--- src/rtl/disp_output_k_if.sv ---
// Valid/ready bus that carries one 16-bit fixed-point value (6.10) into the display block.
interface disp_output_k_if;
   logic [15:0] k_in;
   logic        k_valid;
   logic        k_ready;

   modport master (output k_in, output k_valid, input k_ready);
   modport slave  (input k_in, input k_valid, output k_ready);
endinterface

--- src/rtl/disp_output_k.sv ---
// Converts an accepted 6.10 fixed-point value to TT.ff decimal digits and shows them on a
// multiplexed 4-digit common-anode 7-segment display.
module disp_output_k #(
   parameter int REFRESH_DIV = 100000
) (
   input  logic             clk,
   input  logic             rst_n,
   disp_output_k_if.slave   k_bus,
   output logic             busy,
   output logic             done,
   output logic [3:0]       an,
   output logic [6:0]       seg,
   output logic             dp
);

   localparam int CW = (REFRESH_DIV > 1) ? $clog2(REFRESH_DIV) : 1;

   typedef enum logic [1:0] {S_IDLE, S_INT, S_FRAC, S_COMMIT} state_t;

   state_t      state;
   logic [5:0]  int_sh;
   logic [9:0]  frac_r;
   logic [3:0]  bcd_tens, bcd_ones, tenths, hund;
   logic [2:0]  step;
   logic        ready_q, done_q;
   logic [3:0]  disp_tens, disp_ones, disp_tenths, disp_hund;
   logic [CW-1:0] ref_cnt;
   logic [1:0]  idx;

   logic [3:0]  tens_adj, ones_adj;
   logic [13:0] frac_p;
   logic [3:0]  cur_digit;

   // One double-dabble step (add-3 correction) and one multiply-by-10 fraction step
   always_comb begin
      tens_adj = (bcd_tens >= 4'd5) ? bcd_tens + 4'd3 : bcd_tens;
      ones_adj = (bcd_ones >= 4'd5) ? bcd_ones + 4'd3 : bcd_ones;
      frac_p   = 14'(frac_r) * 14'd10;
   end

   always_ff @(posedge clk or negedge rst_n) begin
      if (!rst_n) begin
         state       <= S_IDLE;
         int_sh      <= '0;
         frac_r      <= '0;
         bcd_tens    <= '0;
         bcd_ones    <= '0;
         tenths      <= '0;
         hund        <= '0;
         step        <= '0;
         ready_q     <= 1'b1;
         done_q      <= 1'b0;
         disp_tens   <= '0;
         disp_ones   <= '0;
         disp_tenths <= '0;
         disp_hund   <= '0;
      end else begin
         done_q <= 1'b0;
         case (state)
            S_IDLE: begin
               if (k_bus.k_valid) begin
                  int_sh   <= k_bus.k_in[15:10];
                  frac_r   <= k_bus.k_in[9:0];
                  bcd_tens <= '0;
                  bcd_ones <= '0;
                  step     <= '0;
                  ready_q  <= 1'b0;
                  state    <= S_INT;
               end
            end
            S_INT: begin
               bcd_tens <= {tens_adj[2:0], ones_adj[3]};
               bcd_ones <= {ones_adj[2:0], int_sh[5]};
               int_sh   <= {int_sh[4:0], 1'b0};
               if (step == 3'd5) begin
                  step  <= '0;
                  state <= S_FRAC;
               end else begin
                  step <= step + 3'd1;
               end
            end
            S_FRAC: begin
               frac_r <= frac_p[9:0];
               if (step == 3'd0) begin
                  tenths <= frac_p[13:10];
                  step   <= 3'd1;
               end else begin
                  hund  <= frac_p[13:10];
                  state <= S_COMMIT;
               end
            end
            S_COMMIT: begin
               disp_tens   <= bcd_tens;
               disp_ones   <= bcd_ones;
               disp_tenths <= tenths;
               disp_hund   <= hund;
               done_q      <= 1'b1;
               ready_q     <= 1'b1;
               state       <= S_IDLE;
            end
            default: state <= S_IDLE;
         endcase
      end
   end

   assign k_bus.k_ready = ready_q;
   assign busy          = ~ready_q;
   assign done          = done_q;

   // Free-running digit scan, independent of the conversion FSM
   always_ff @(posedge clk or negedge rst_n) begin
      if (!rst_n) begin
         ref_cnt <= '0;
         idx     <= '0;
      end else if (ref_cnt == CW'(REFRESH_DIV - 1)) begin
         ref_cnt <= '0;
         idx     <= idx + 2'd1;
      end else begin
         ref_cnt <= ref_cnt + CW'(1);
      end
   end

   function automatic logic [6:0] seg_decode(input logic [3:0] d);
      case (d)
         4'd0: seg_decode = 7'h40;
         4'd1: seg_decode = 7'h79;
         4'd2: seg_decode = 7'h24;
         4'd3: seg_decode = 7'h30;
         4'd4: seg_decode = 7'h19;
         4'd5: seg_decode = 7'h12;
         4'd6: seg_decode = 7'h02;
         4'd7: seg_decode = 7'h78;
         4'd8: seg_decode = 7'h00;
         4'd9: seg_decode = 7'h10;
         default: seg_decode = 7'h7F;
      endcase
   endfunction

   always_comb begin
      case (idx)
         2'd0:    cur_digit = disp_hund;
         2'd1:    cur_digit = disp_tenths;
         2'd2:    cur_digit = disp_ones;
         default: cur_digit = disp_tens;
      endcase
      an  = ~(4'b0001 << idx);
      dp  = (idx != 2'd2);
      // A zero tens digit is blanked rather than shown as a leading zero
      if (idx == 2'd3 && disp_tens == 4'd0)
         seg = 7'h7F;
      else
         seg = seg_decode(cur_digit);
   end

endmodule

--- src/flat_wrapper.sv ---
// flat-port wrapper written by rule: the top's interface ports become plain ports
module disp_output_k_flat 
#(
   parameter int REFRESH_DIV = 100000
)
  (clk, rst_n, busy, done, an, seg, dp, k_bus_k_in, k_bus_k_valid, k_bus_k_ready);
  disp_output_k_if k_bus_i ();
  input  logic clk;
  input  logic rst_n;
  output logic busy;
  output logic done;
  output logic [3:0] an;
  output logic [6:0] seg;
  output logic dp;
  input wire logic [$bits(k_bus_i.k_in)-1:0] k_bus_k_in;
  input wire logic [$bits(k_bus_i.k_valid)-1:0] k_bus_k_valid;
  output wire logic [$bits(k_bus_i.k_ready)-1:0] k_bus_k_ready;
  assign k_bus_i.k_in = k_bus_k_in;
  assign k_bus_i.k_valid = k_bus_k_valid;
  assign k_bus_k_ready = k_bus_i.k_ready;
  disp_output_k #(.REFRESH_DIV(REFRESH_DIV)) u_core (.clk(clk), .rst_n(rst_n), .k_bus(k_bus_i), .busy(busy), .done(done), .an(an), .seg(seg), .dp(dp));
endmodule
--- config.mk ---
export PLATFORM = ihp-sg13g2
export DESIGN_NAME = disp_output_k_flat
export DESIGN_NICKNAME = d
export VERILOG_FILES = /design/src/rtl/disp_output_k_if.sv /design/src/rtl/disp_output_k.sv /design/src/flat_wrapper.sv
export SDC_FILE = /design/constraint.sdc
export NUM_CORES = 1
export LEC_CHECK = 0
export ABC_CLOCK_PERIOD_IN_PS = 3870
export BUFFER_PORTS_ARGS = -buffer_cell sg13g2_buf_2
export CORE_MARGIN = 20
export CORE_UTILIZATION = 55
export CTS_CLUSTER_SIZE = 7
export DETAILED_ROUTE_END_ITERATION = 10
export PLACE_DENSITY = 0.82
export SYNTH_ARGS = -nofsm -noshare
export SYNTH_HDL_FRONTEND = slang
export SYNTH_SLANG_ARGS = --single-unit
--- constraint.sdc ---
create_clock -name clk -period 3.87 [get_ports clk]
set_input_delay 0.774 -clock clk [delete_from_list [all_inputs] [get_ports clk]]
set_output_delay 0.774 -clock clk [all_outputs]
set_load 0.02 [all_outputs]
==> results by group, run 1 <==
Run status
  – Outcome: complete, but fails checks
  – Failing checks: fanout limit

Finish
  – Nets: between 500 and 600
  – Share of cells above drive strength 1: approximately a tenth
  – Final core utilization: approximately 62%
  – ANT cells: 0
  – Largest regs: u_core.ref_cnt x17, u_core.frac_r x10, u_core.int_sh x6
  – Synth-to-Final Area Change: 8.21%
  – Post-Layout Cell Count: roughly 520
  – Reg with most FFs: u_core.ref_cnt
  – Largest register FFs: 17

Setup path
  – Startpoint Class: flip-flop
  – Critical path data arrival time: around 1.5 ns
  – Required @ worst endpoint: ~3.1 ns
  – WS Path Type: flip-flop to output pin
  – Crit-path max FO: 8
  – CP Capture Type: output pin

Power
  – Internal: between 2 and 2.5 mW
  – NetSw: 0.924 mW
  – Clock Power Share: between 15 and 20%
  – Leak: ~360 nW
  – Combinational power share: approximately a third
  – Sequential share of power: between 50% and 60%
  – Maximum vdd drop: a little over 6000 uV
  – Power density over the cells: roughly 370 nW/um2
  – Sw frac: a little under a third

Timing
  – Relative slew slack: a little under nine tenths
  – Fin Setup TNS: 0 ns
  – RSZ-0062 raised after global routing: no
  – Number of max-fanout violations in the final report: 1
  – Final worst slack: 1.57 ns
  – Worst Max-Slew Pin Slew: 0.370 ns
  – Fin. max-slew vios: 0
  – Max Freq: 434 MHz
  – Final Cycle Share: 59.5%
  – Crit path time final: between 2 and 2.5 ns
  – Final hold vios: 0
  – Final setup viols: 0
  – Hold_ws: 0.283 ns
  – Final setup skew: between 0.004 and 0.005 ns

Synth
  – Yosys reg bits: 74
  – Main synth FF type: dfrbpq_1
  – Synth warn: 1
  – Syn Area/Cell: about 16 um2
  – Register area share after synthesis: 47.8%
  – Mapped Nets: about 480
  – Synth cell types: 33
  – Mapped cell area: 7580 um2
  – Gate Count Post-Synth: 463

CTS
  – Clock Pin Slew Worst Setup and Hold Paths: approximately 0.03 ns
  – Hold-fix buffers, CTS: 0
  – Total CTS buffers: 17
  – Num Clock Sinks: 74
  – Bufs on Longest Clock Path: 2
  – Postcts setup bufs: 0
  – CTS H-tree lvls: 4
  – Post-CTS sizing: 0
  – Root buffer cell: buf_4
  – CTS tree: done
  – Worst-Skew Late Latency: between 0.3 and 0.4 ns

Floorplan
  – Initial Utilization: ~57%
  – I/O pin cnt: 34
  – Die H: 157 um
  – Die X-Extent: between 150 and 200 um
  – Num tapcells: 0
  – Area of the die: about 25,000 um2
  – FP Rows: 30
  – Core area: ~13,000 um2

Global route
  – Number of global-route vias before repair: roughly 3,400
  – First-pass GRT wire length: roughly 20,000 um
  – Initial antenna violation count: 0
  – Pin count of the biggest net entering global routing: 17
  – GRT Residual Overflow: 0
  – All-Layer GR Usage: around 7%

Place
  – I/O Buffers: 33
  – GPL Wtd Cong: approximately 0.51
  – Dpl ws: between 1.5 and 2 ns
  – Post-DP HPWL: between 9000 and 10,000 um
  – Placed cell count: roughly 500

Routing
  – Vias: between 3,000 and 4,000
  – DR WL/cell: approximately 24 um
  – Total Routed Length: about 12,000 um
  – Vias per cell: between 6 and 7
  – DRT antenna net count: 0
  – Initial DRC count: slightly below 200
  – 1st-pass router iterations: 4
  – DRC viols: 0

Job
  – Max Cap Viol: 0

Hold path
  – HP Class: flip-flop to flip-flop
-- power groups by stage --
stage	clock (mW)	combinational, mW	sequential (mW)
final	0.516	0.994	1.51
after global routing	0.553	1.09	1.54
after CTS	0.524	0.987	1.51
after detailed placement	0	0.978	1.52
after global placement	0	0.936	1.51
after floorplan	0	0.847	1.44
-- final timing paths --
check                                                   from                         endpoint  slack (ns)  cells after the start
worst max-delay path               u_core.idx[1]$_DFFE_PN0P_                           seg[3]        1.57                      8
worst min-delay path             u_core.ref_cnt[4]$_DFF_PN0_      u_core.ref_cnt[4]$_DFF_PN0_        0.28                      1
worst max register to register  u_core.frac_r[5]$_DFFE_PN0P_       u_core.hund[1]$_DFFE_PN0P_        2.34                      8
worst min register to register   u_core.ref_cnt[4]$_DFF_PN0_      u_core.ref_cnt[4]$_DFF_PN0_        0.28                      1
max in group asynchronous                              rst_n  u_core.disp_tens[3]$_DFFE_PN0P_        2.24                      5
min in group asynchronous                              rst_n     u_core.frac_r[4]$_DFFE_PN0P_        0.62                      1
-- cell usage in the layout, fill, tap and decap left out, types with 9 or more instances in the layout --
master	instances
mux2_1	19
nor2b_1	11
buf_2	33
a21oi_1	21
nand4_1	9
nand3_1	14
o21ai_1	54
nor3_1	9
xnor2_1	21
nand2b_1	9
dfrbpq_1	74
nand2_1	40
buf_8	16
xor2_1	10
nor2_1	36
a22oi_1	32
buf_1	39
inv_1	30
-- per-stage QoR --
step                      cell area, um2  total power, mW
final                               8200             3.02
after global routing                8200             3.18
after CTS                           8200             3.02
after detailed placement            7780             2.50
after global placement              7780             2.45
after floorplan                     7580             2.29
-- cells by family after synthesis --
kind of cell | Yosys count | synth area share [%]
compound gates | 117 | 15.3
xor+xnor | 31 | 5.94
buf+inv | 65 | 6.99
flops | 74 | 47.8
mux | 23 | 6.56
simple gates | 153 | 17.4
-- Yosys cell counts, types with 10 or more instances --
master	count	area (um2)
dfrbpq_1	74	3630
mux2_1	19	345
o21ai_1	54	490
inv_1	24	131
xnor2_1	21	305
a22oi_1	32	347
nor2_1	36	261
a21oi_1	21	191
nand2_1	40	290
buf_1	28	203
xor2_1	10	145
nor2b_1	11	99.8
nand3_1	14	127
-- critical path, stage by stage (launching register included) --
cell and delay, ns:
dfrbpq_1 0.23, buf_1 0.17, mux4_1 0.17, buf_1 0.14, or2_1 0.18, nor2_1 0.10
o21ai_1 0.08, nand2_1 0.04, buf_2 0.10
-- layout make-up --
class	count	area [um2]
inverter	26	145
timing repair buffer	72	582
sequential	74	3630
clock inverter	6	32.7
multi-input combinational	324	3420
fill	667	5080
clock buffer	17	392
-- metal layers --
layer | GRT usage, % | wire, um
Metal2 | 18.6 | 6760
Metal3 | 10.7 | 5290
Metal4 | 0.112 | 437
Metal5 | 0 | 0
(Power assumes the default switching activity.)
==> run 2, diff against run 1 <==
ABC_AREA = 1   (was unset)
ABC_CLOCK_PERIOD_IN_PS = 2400   (was 3870)
PLACE_DENSITY = 0.83   (was 0.82)
clock period = 2.4 ns   (was 3.87 ns; I/O delays follow)
==> results by group, run 2 <==
Floorplan
  – Die X-Extent: 152 um (-3.6%)
  – I/O pin cnt: 34 (unchanged)
  – Die H: 152 um (-3.6%)
  – FP Rows: 28 (-6.7%)
  – Area of the die: 23,000 um2 (-7.1%)
  – Num tapcells: 0 (unchanged)
  – Initial Utilization: 58.2% (+1.2 points)
  – Core area: 11,800 um2 (-11%)

CTS
  – Root buffer cell: buf_4
  – Postcts setup bufs: 0 (unchanged)
  – Bufs on Longest Clock Path: 2 (unchanged)
  – CTS H-tree lvls: 4 (unchanged)
  – Clock Pin Slew Worst Setup and Hold Paths: 0.03 ns (about the same)
  – Post-CTS sizing: 0 (unchanged)
  – Num Clock Sinks: 74 (unchanged)
  – Worst-Skew Late Latency: 0.33 ns (about the same)
  – Total CTS buffers: 17 (unchanged)
  – CTS tree: done
  – Hold-fix buffers, CTS: 0 (unchanged)

Routing
  – DRT antenna net count: 0 (unchanged)
  – Vias per cell: 5.94 (-10%)
  – DR WL/cell: 21.7 um (-9.9%)
  – Total Routed Length: 11,000 um (-12%)
  – Initial DRC count: 192 (-2.5%)
  – DRC viols: 0 (unchanged)
  – Vias: 3,012 (-12%)
  – 1st-pass router iterations: 4 (unchanged)

Power
  – Sequential share of power: 52.7% (+2.7 points)
  – Sw frac: 28.6% (-2.0 points)
  – Maximum vdd drop: 10,300 uV (+66%)
  – Power density over the cells: 587 nW/um2 (+59%)
  – Total Power: 4.51 mW (+49%)
  – Combinational power share: 28.9% (-4.0 points)
  – Internal: 3.22 mW (+53%)
  – NetSw: 1.29 mW (+39%)
  – Clock Power Share: 18.3% (+1.2 points)
  – Leak: 304 nW (-17%)

Finish
  – Commonest non-fill, non-tap cell in the layout: dfrbpq_1
  – Reg with most FFs: u_core.ref_cnt
  – Final core utilization: 65.1% (+3.4 points)
  – Synth-to-Final Area Change: 11.9%
  – Largest regs: u_core.ref_cnt x17, u_core.frac_r x10, u_core.int_sh x6
  – Share of cells above drive strength 1: 13.0% (+2.6 points)
  – Post-Layout Cell Count: 507 (-2.3%)
  – ANT cells: 0 (unchanged)
  – Commonest non-fill, non-tap cells in the layout: dfrbpq_1 (74), nand2_1 (72), inv_1 (68)
  – Largest register FFs: 17 (unchanged)
  – Nets: 522 (-2.2%)

Synth
  – Top-count cell post-synth: dfrbpq_1
  – Top cells by count, synth: dfrbpq_1 (74), nand2_1 (72), inv_1 (62)
  – Synth warn: 1 (unchanged)
  – Synth cell types: 26 (-21%)
  – Mapped cell area: 6860 um2 (-9.5%)
  – Synth top area cells: dfrbpq_1 (53%), nand2_1 (7.6%), o21ai_1 (7.3%), inv_1 (4.9%), xnor2_1 (4.2%)
  – Register area share after synthesis: 52.8% (+5.0 points)
  – Area leader, netlist: dfrbpq_1
  – Syn Area/Cell: 15.6 um2 (-4.5%)
  – Main synth FF type: dfrbpq_1
  – Yosys reg bits: 74 (unchanged)
  – Gate Count Post-Synth: 439 (-5.2%)
  – Mapped Nets: 458 (-5.0%)
  – Synth top area share: 52.8% (+5.0 points)

Setup path
  – Crit-path max FO: 5 (-3)
  – Critical path data arrival time: 1.61 ns (+0.08 ns)
  – Startpoint Class: flip-flop
  – Required @ worst endpoint: 1.92 ns (-1.18 ns)
  – CP Capture Type: output pin
  – WS Path Type: flip-flop to output pin

Place
  – Post-DP HPWL: 8430 um (-10%)
  – Placed cell count: 484 (-2.4%)
  – Dpl ws: 0.651 ns (-1.25 ns)
  – I/O Buffers: 33 (unchanged)
  – GPL Wtd Cong: 0.536 (+6.0%)

Global route
  – Pin count of the biggest net entering global routing: 17 (unchanged)
  – All-Layer GR Usage: 6.78% (-0.33 points)
  – Initial antenna violation count: 0 (unchanged)
  – Number of global-route vias before repair: 3,109 (-8.5%)
  – First-pass GRT wire length: 18,300 um (-11%)
  – GRT Residual Overflow: 0 (unchanged)

Hold path
  – HP Class: flip-flop to flip-flop

Timing
  – RSZ-0062 raised after global routing: no
  – Final setup skew: 0.00278 ns (-0.00189 ns)
  – Fin Setup TNS: 0 ns (unchanged)
  – Relative slew slack: 87.2% (+2.0 points)
  – Final worst slack: 0.314 ns (-1.25 ns)
  – Number of max-fanout violations in the final report: 1 (unchanged)
  – Final Cycle Share: between 80% and 90%
  – Worst Max-Slew Pin Slew: 0.320 ns (-0.0503 ns)
  – Fin. max-slew vios: 0 (unchanged)
  – Final hold vios: 0 (unchanged)
  – Crit path time final: 2.09 ns
  – Max Freq: ~480 MHz
  – Final setup viols: 0 (unchanged)

Run status
  – Outcome: complete, but fails checks
  – Failing checks: fanout limit

Job
  – Max Cap Viol: 0 (unchanged)
-- run 2: cell type report --
| cell class | count | area, um2 |
|---|---|---|
| fillers | 579 | 4110 |
| clock inverters | 6 | 32.7 |
| clock buffers | 17 | 392 |
| repair buffers | 54 | 455 |
| multi-input cells | 294 | 2830 |
| flip-flops and latches | 74 | 3630 |
| inverters | 62 | 337 |
-- run 2: power by group through the flow --
stage,logic [mW],registers [mW],clock network (mW)
2_1_floorplan,1.00,2.32,0
3_3_place_gp,1.23,2.38,0
3_5_place_dp,1.29,2.39,0
4_1_cts,1.30,2.38,0.848
5_1_grt,1.47,2.41,0.896
6_report,1.30,2.38,0.826
-- run 2: through the flow --
stage               area [um2]  hold slack (ns)
floorplan                 6860            0.258
global placement          7250            0.268
detailed placement        7250            0.271
CTS                       7680            0.281
global route              7680            0.287
finish                    7680            0.276
-- run 2: worst paths after layout --
path | slack (ns) | from | cells after the start | to
min in group asynchronous | 0.40 | rst_n | 1 | u_core.int_sh[1]$_DFFE_PN0P_
worst min register to register | 0.28 | u_core.ref_cnt[0]$_DFF_PN0_ | 1 | u_core.ref_cnt[0]$_DFF_PN0_
worst max-delay path | 0.31 | u_core.idx[0]$_DFFE_PN0P_ | 9 | seg[3]
worst min-delay path | 0.28 | u_core.ref_cnt[0]$_DFF_PN0_ | 1 | u_core.ref_cnt[0]$_DFF_PN0_
worst max register to register | 0.81 | u_core.frac_r[3]$_DFFE_PN0P_ | 13 | u_core.hund[3]$_DFFE_PN0P_
max in group asynchronous | 1.39 | rst_n | 4 | u_core.ref_cnt[13]$_DFF_PN0_
-- run 2: cell families (layout without fill, tap and decap cells) --
group	Yosys count	after routing	synth area share, %
AND/OR/NAND/NOR	161	161	19.4
AO/OA/AOI/OAI	95	95	13.4
flip-flops	74	74	52.8
buffers and inverters	71	139	5.87
XOR/XNOR	30	30	6.35
multiplexers	8	8	2.12
-- run 2: metal layers --
layer / vias to the layer above / wire length (um) / global-route usage (%)
Metal5: - / 0 / 0
Metal4: 0 / 425 / 0
Metal3: 82 / 4830 / 11.1
Metal2: 1309 / 5740 / 16.7
Metal1: 1621 / - / -
-- run 2: critical path: stages, from the launching register on --
cell and delay [ns]:
dfrbpq_1 0.21, inv_1 0.05, nor2_1 0.09, a22oi_1 0.11
nand3b_1 0.18, nor2_1 0.15, nor2_1 0.07, nor2_1 0.18
nand3_1 0.12, buf_2 0.12
==> run 3, diff against run 2 <==
ABC_CLOCK_PERIOD_IN_PS = 1800   (was 2400)
CORE_UTILIZATION = 53   (was 55)
clock period = 1.8 ns   (was 2.4 ns; I/O delays follow)
==> results by group, run 3 (same netlist as run 2, synthesis figures left out) <==
Timing
  – Max Freq: between 500 and 600 MHz
  – Relative slew slack: 89.1% (+1.9 points)
  – Fin. max-slew vios: 0 (unchanged)
  – Final hold vios: 0 (unchanged)
  – Final Cycle Share: ~99%
  – Final setup skew: 0.00441 ns (+0.00163 ns)
  – Hold_ws: 0.207 ns (-0.0689 ns)
  – Number of max-fanout violations in the final report: 1 (unchanged)
  – Final setup viols: 0 (unchanged)
  – Crit path time final: ~1.8 ns
  – Worst Max-Slew Pin Slew: 0.272 ns (-0.0476 ns)
  – RSZ-0062 raised after global routing: yes

Floorplan
  – Core area: 12,400 um2 (+5.4%)
  – I/O pin cnt: 34 (unchanged)
  – Die X-Extent: 154 um (+1.4%)
  – Area of the die: 23,600 um2 (+2.8%)
  – Die H: 154 um (+1.4%)
  – FP Rows: 29 (+3.6%)
  – Num tapcells: 0 (unchanged)
  – Initial Utilization: 55.3% (-3.0 points)

Routing
  – WL Metal2: 5820 um (+1.4%)
  – Total Routed Length: 10,900 um (-0.92%)
  – DR WL/cell: 20.8 um (-4.1%)
  – 1st-pass router iterations: 4 (unchanged)
  – Routed Metal3 length: 4910 um (+1.7%)
  – Initial DRC count: 186 (-3.1%)
  – DRT antenna net count: 0 (unchanged)
  – DRC viols: 0 (unchanged)
  – Vias: 3,097 (+2.8%)
  – Vias per cell: 5.91 (-0.51%)
  – DR WL Metal4: 160 um (-62%)

Setup path
  – Worst Reg-to-Reg Cells: 13 (unchanged)
  – Required @ worst endpoint: 1.44 ns (-0.48 ns)
  – Crit-path max FO: 5 (unchanged)
  – Startpoint Class: flip-flop
  – R2r endpoint: u_core.hund[3]$_DFFE_PN0P_
  – R2r startpoint: u_core.frac_r[3]$_DFFE_PN0P_
  – Critical path data arrival time: 1.43 ns (-0.18 ns)
  – WS Path Type: flip-flop to output pin
  – Flop-to-flop setup slack: 0.16 ns (-0.65 ns)
  – CP Capture Type: output pin

CTS
  – Worst-Skew Late Latency: 0.33 ns (about the same)
  – Total CTS buffers: 17 (unchanged)
  – Bufs on Longest Clock Path: 2 (unchanged)
  – Root buffer cell: buf_4
  – CTS H-tree lvls: 4 (unchanged)
  – CTS tree: done
  – Clock Pin Slew Worst Setup and Hold Paths: 0.03 ns (about the same)
  – Num Clock Sinks: 74 (unchanged)

Finish
  – Largest regs: u_core.ref_cnt x17, u_core.frac_r x10, u_core.int_sh x6
  – ANT cells: 0 (unchanged)
  – Commonest non-fill, non-tap cell in the layout: dfrbpq_1
  – Commonest non-fill, non-tap cells in the layout: dfrbpq_1 (72), nand2_1 (70), inv_1 (65)
  – Share of cells above drive strength 1: 15.5% (+2.4 points)
  – Post-Layout Cell Count: 524 (+3.4%)
  – Largest register FFs: 17 (unchanged)
  – Nets: 539 (+3.3%)
  – Reg with most FFs: u_core.ref_cnt
  – Synth-to-Final Area Change: 14.2%

Hold path
  – Hold Crit Start: k_bus_k_in[10]
  – Hold Path End: u_core.int_sh[0]$_DFFE_PN0P_
  – Worst hold path depth: 3 (+2)
  – HP Class: input port to flip-flop

Power
  – Power density over the cells: 775 nW/um2 (+32%)
  – Internal: 4.33 mW (+35%)
  – Maximum vdd drop: 7160 uV (-30%)
  – Sw frac: 28.7% (+0.10 points)
  – Combinational power share: 29.8% (+0.9 points)
  – Leak: 334 nW (+10%)
  – Clock Power Share: 18.1% (-0.2 points)
  – Sequential share of power: 52.1% (-0.6 points)
  – NetSw: 1.74 mW (+35%)

Place
  – GPL Wtd Cong: 0.516 (-3.8%)
  – Post-DP HPWL: 8210 um (-2.5%)
  – I/O Buffers: 33 (unchanged)
  – Placed cell count: 490 (+1.2%)

Global route
  – All-Layer GR Usage: 6.45% (-0.34 points)
  – GRT Residual Overflow: 0 (unchanged)
  – Initial antenna violation count: 0 (unchanged)
  – Number of global-route vias before repair: 3,094 (-0.48%)
  – First-pass GRT wire length: 17,900 um (-2.2%)
  – Pin count of the biggest net entering global routing: 17 (unchanged)

Run status
  – Outcome: complete, but fails checks
  – Failing checks: fanout limit

Job
  – Max Cap Viol: 0 (unchanged)
-- run 3: cell count changes in the layout (fill, tap and decap cells not counted), moves of 2 or more --
cell / before / now
buf_1: 19 / 34
nor2_1: 30 / 25
nand2_2: 6 / 8
inv_2: 0 / 3
inv_1: 68 / 65
nand2_1: 72 / 70
dfrbpq_1: 74 / 72
buf_2: 35 / 37
dfrbpq_2: 0 / 2
nor2_2: 3 / 8
-- run 3: power groups by stage --
stage | Combinational [mW] | Sequential [mW] | Clock [mW]
detailed placement | 1.74 | 3.18 | 0
global placement | 1.66 | 3.17 | 0
global route | 2.03 | 3.20 | 1.19
floorplan | 1.33 | 3.10 | 0
finish | 1.81 | 3.16 | 1.10
CTS | 1.77 | 3.16 | 1.12
-- run 3: area by class of cell --
cell class | count | area, um2
Fill cell | 629 | 4580
Sequential cell | 74 | 3630
Multi-Input combinational cell | 294 | 2860
Timing Repair Buffer | 71 | 582
Clock buffer | 17 | 392
Inverter | 62 | 343
Clock inverter | 6 | 32.7
-- run 3: worst max path at each step --
stage,startpoint,to,slack (ns),depth (start not counted)
floorplan,u_core.idx[0]$_DFFE_PN0P_,seg[3],0.32,9
global placement,u_core.idx[0]$_DFFE_PN0P_,seg[3],0.28,7
detailed placement,u_core.idx[0]$_DFFE_PN0P_,seg[3],0.20,7
CTS,u_core.idx[0]$_DFFE_PN0P_,seg[3],0.01,9
global route,u_core.idx[0]$_DFFE_PN0P_,seg[3],-0.12,10
finish,u_core.idx[0]$_DFFE_PN0P_,seg[3],0.01,10
-- run 3: worst max-delay path: stages, from the launching register on --
cell and delay (ns):
dfrbpq_2 0.22, inv_2 0.04, nor2_2 0.05, a22oi_1 0.10
and3_2 0.18, inv_2 0.04, nor2_2 0.08, nor2_2 0.07
nor2_2 0.11, nand3_1 0.09, buf_2 0.11
-- run 3: metrics by stage --
stage | worst slack [ns] | TNS, ns | utilization, % | power (mW) | instance area, um2
final | 0.0118 | 0 | 63.1 | 6.07 | 7840
after global routing | -0.123 | -0.636 | 63.1 | 6.42 | 7840
after detailed placement | 0.202 | 0 | 58.8 | 4.92 | 7300
after CTS | 0.0141 | 0 | 62.5 | 6.05 | 7760
after floorplan | 0.318 | 0 | - | 4.43 | 6860
after global placement | 0.281 | 0 | 58.8 | 4.83 | 7300
-- run 3: what timing repair did --
action,4_1_cts,5_1_grt
setup buffers,2,9
cloned,0,0
hold buffers,0,0
pin swaps,1,11
endpoints found under the setup margin,7,8
gates resized for setup,7,6
-- run 3: layer usage --
layer | global-route usage (%) | share of wire, % | up-vias
Metal1 | - | - | 1660
Metal2 | 16.0 | 53 | 1389
Metal3 | 10.4 | 45 | 48
Metal4 | 0 | 1.5 | 0
Metal5 | 0 | 0 | -
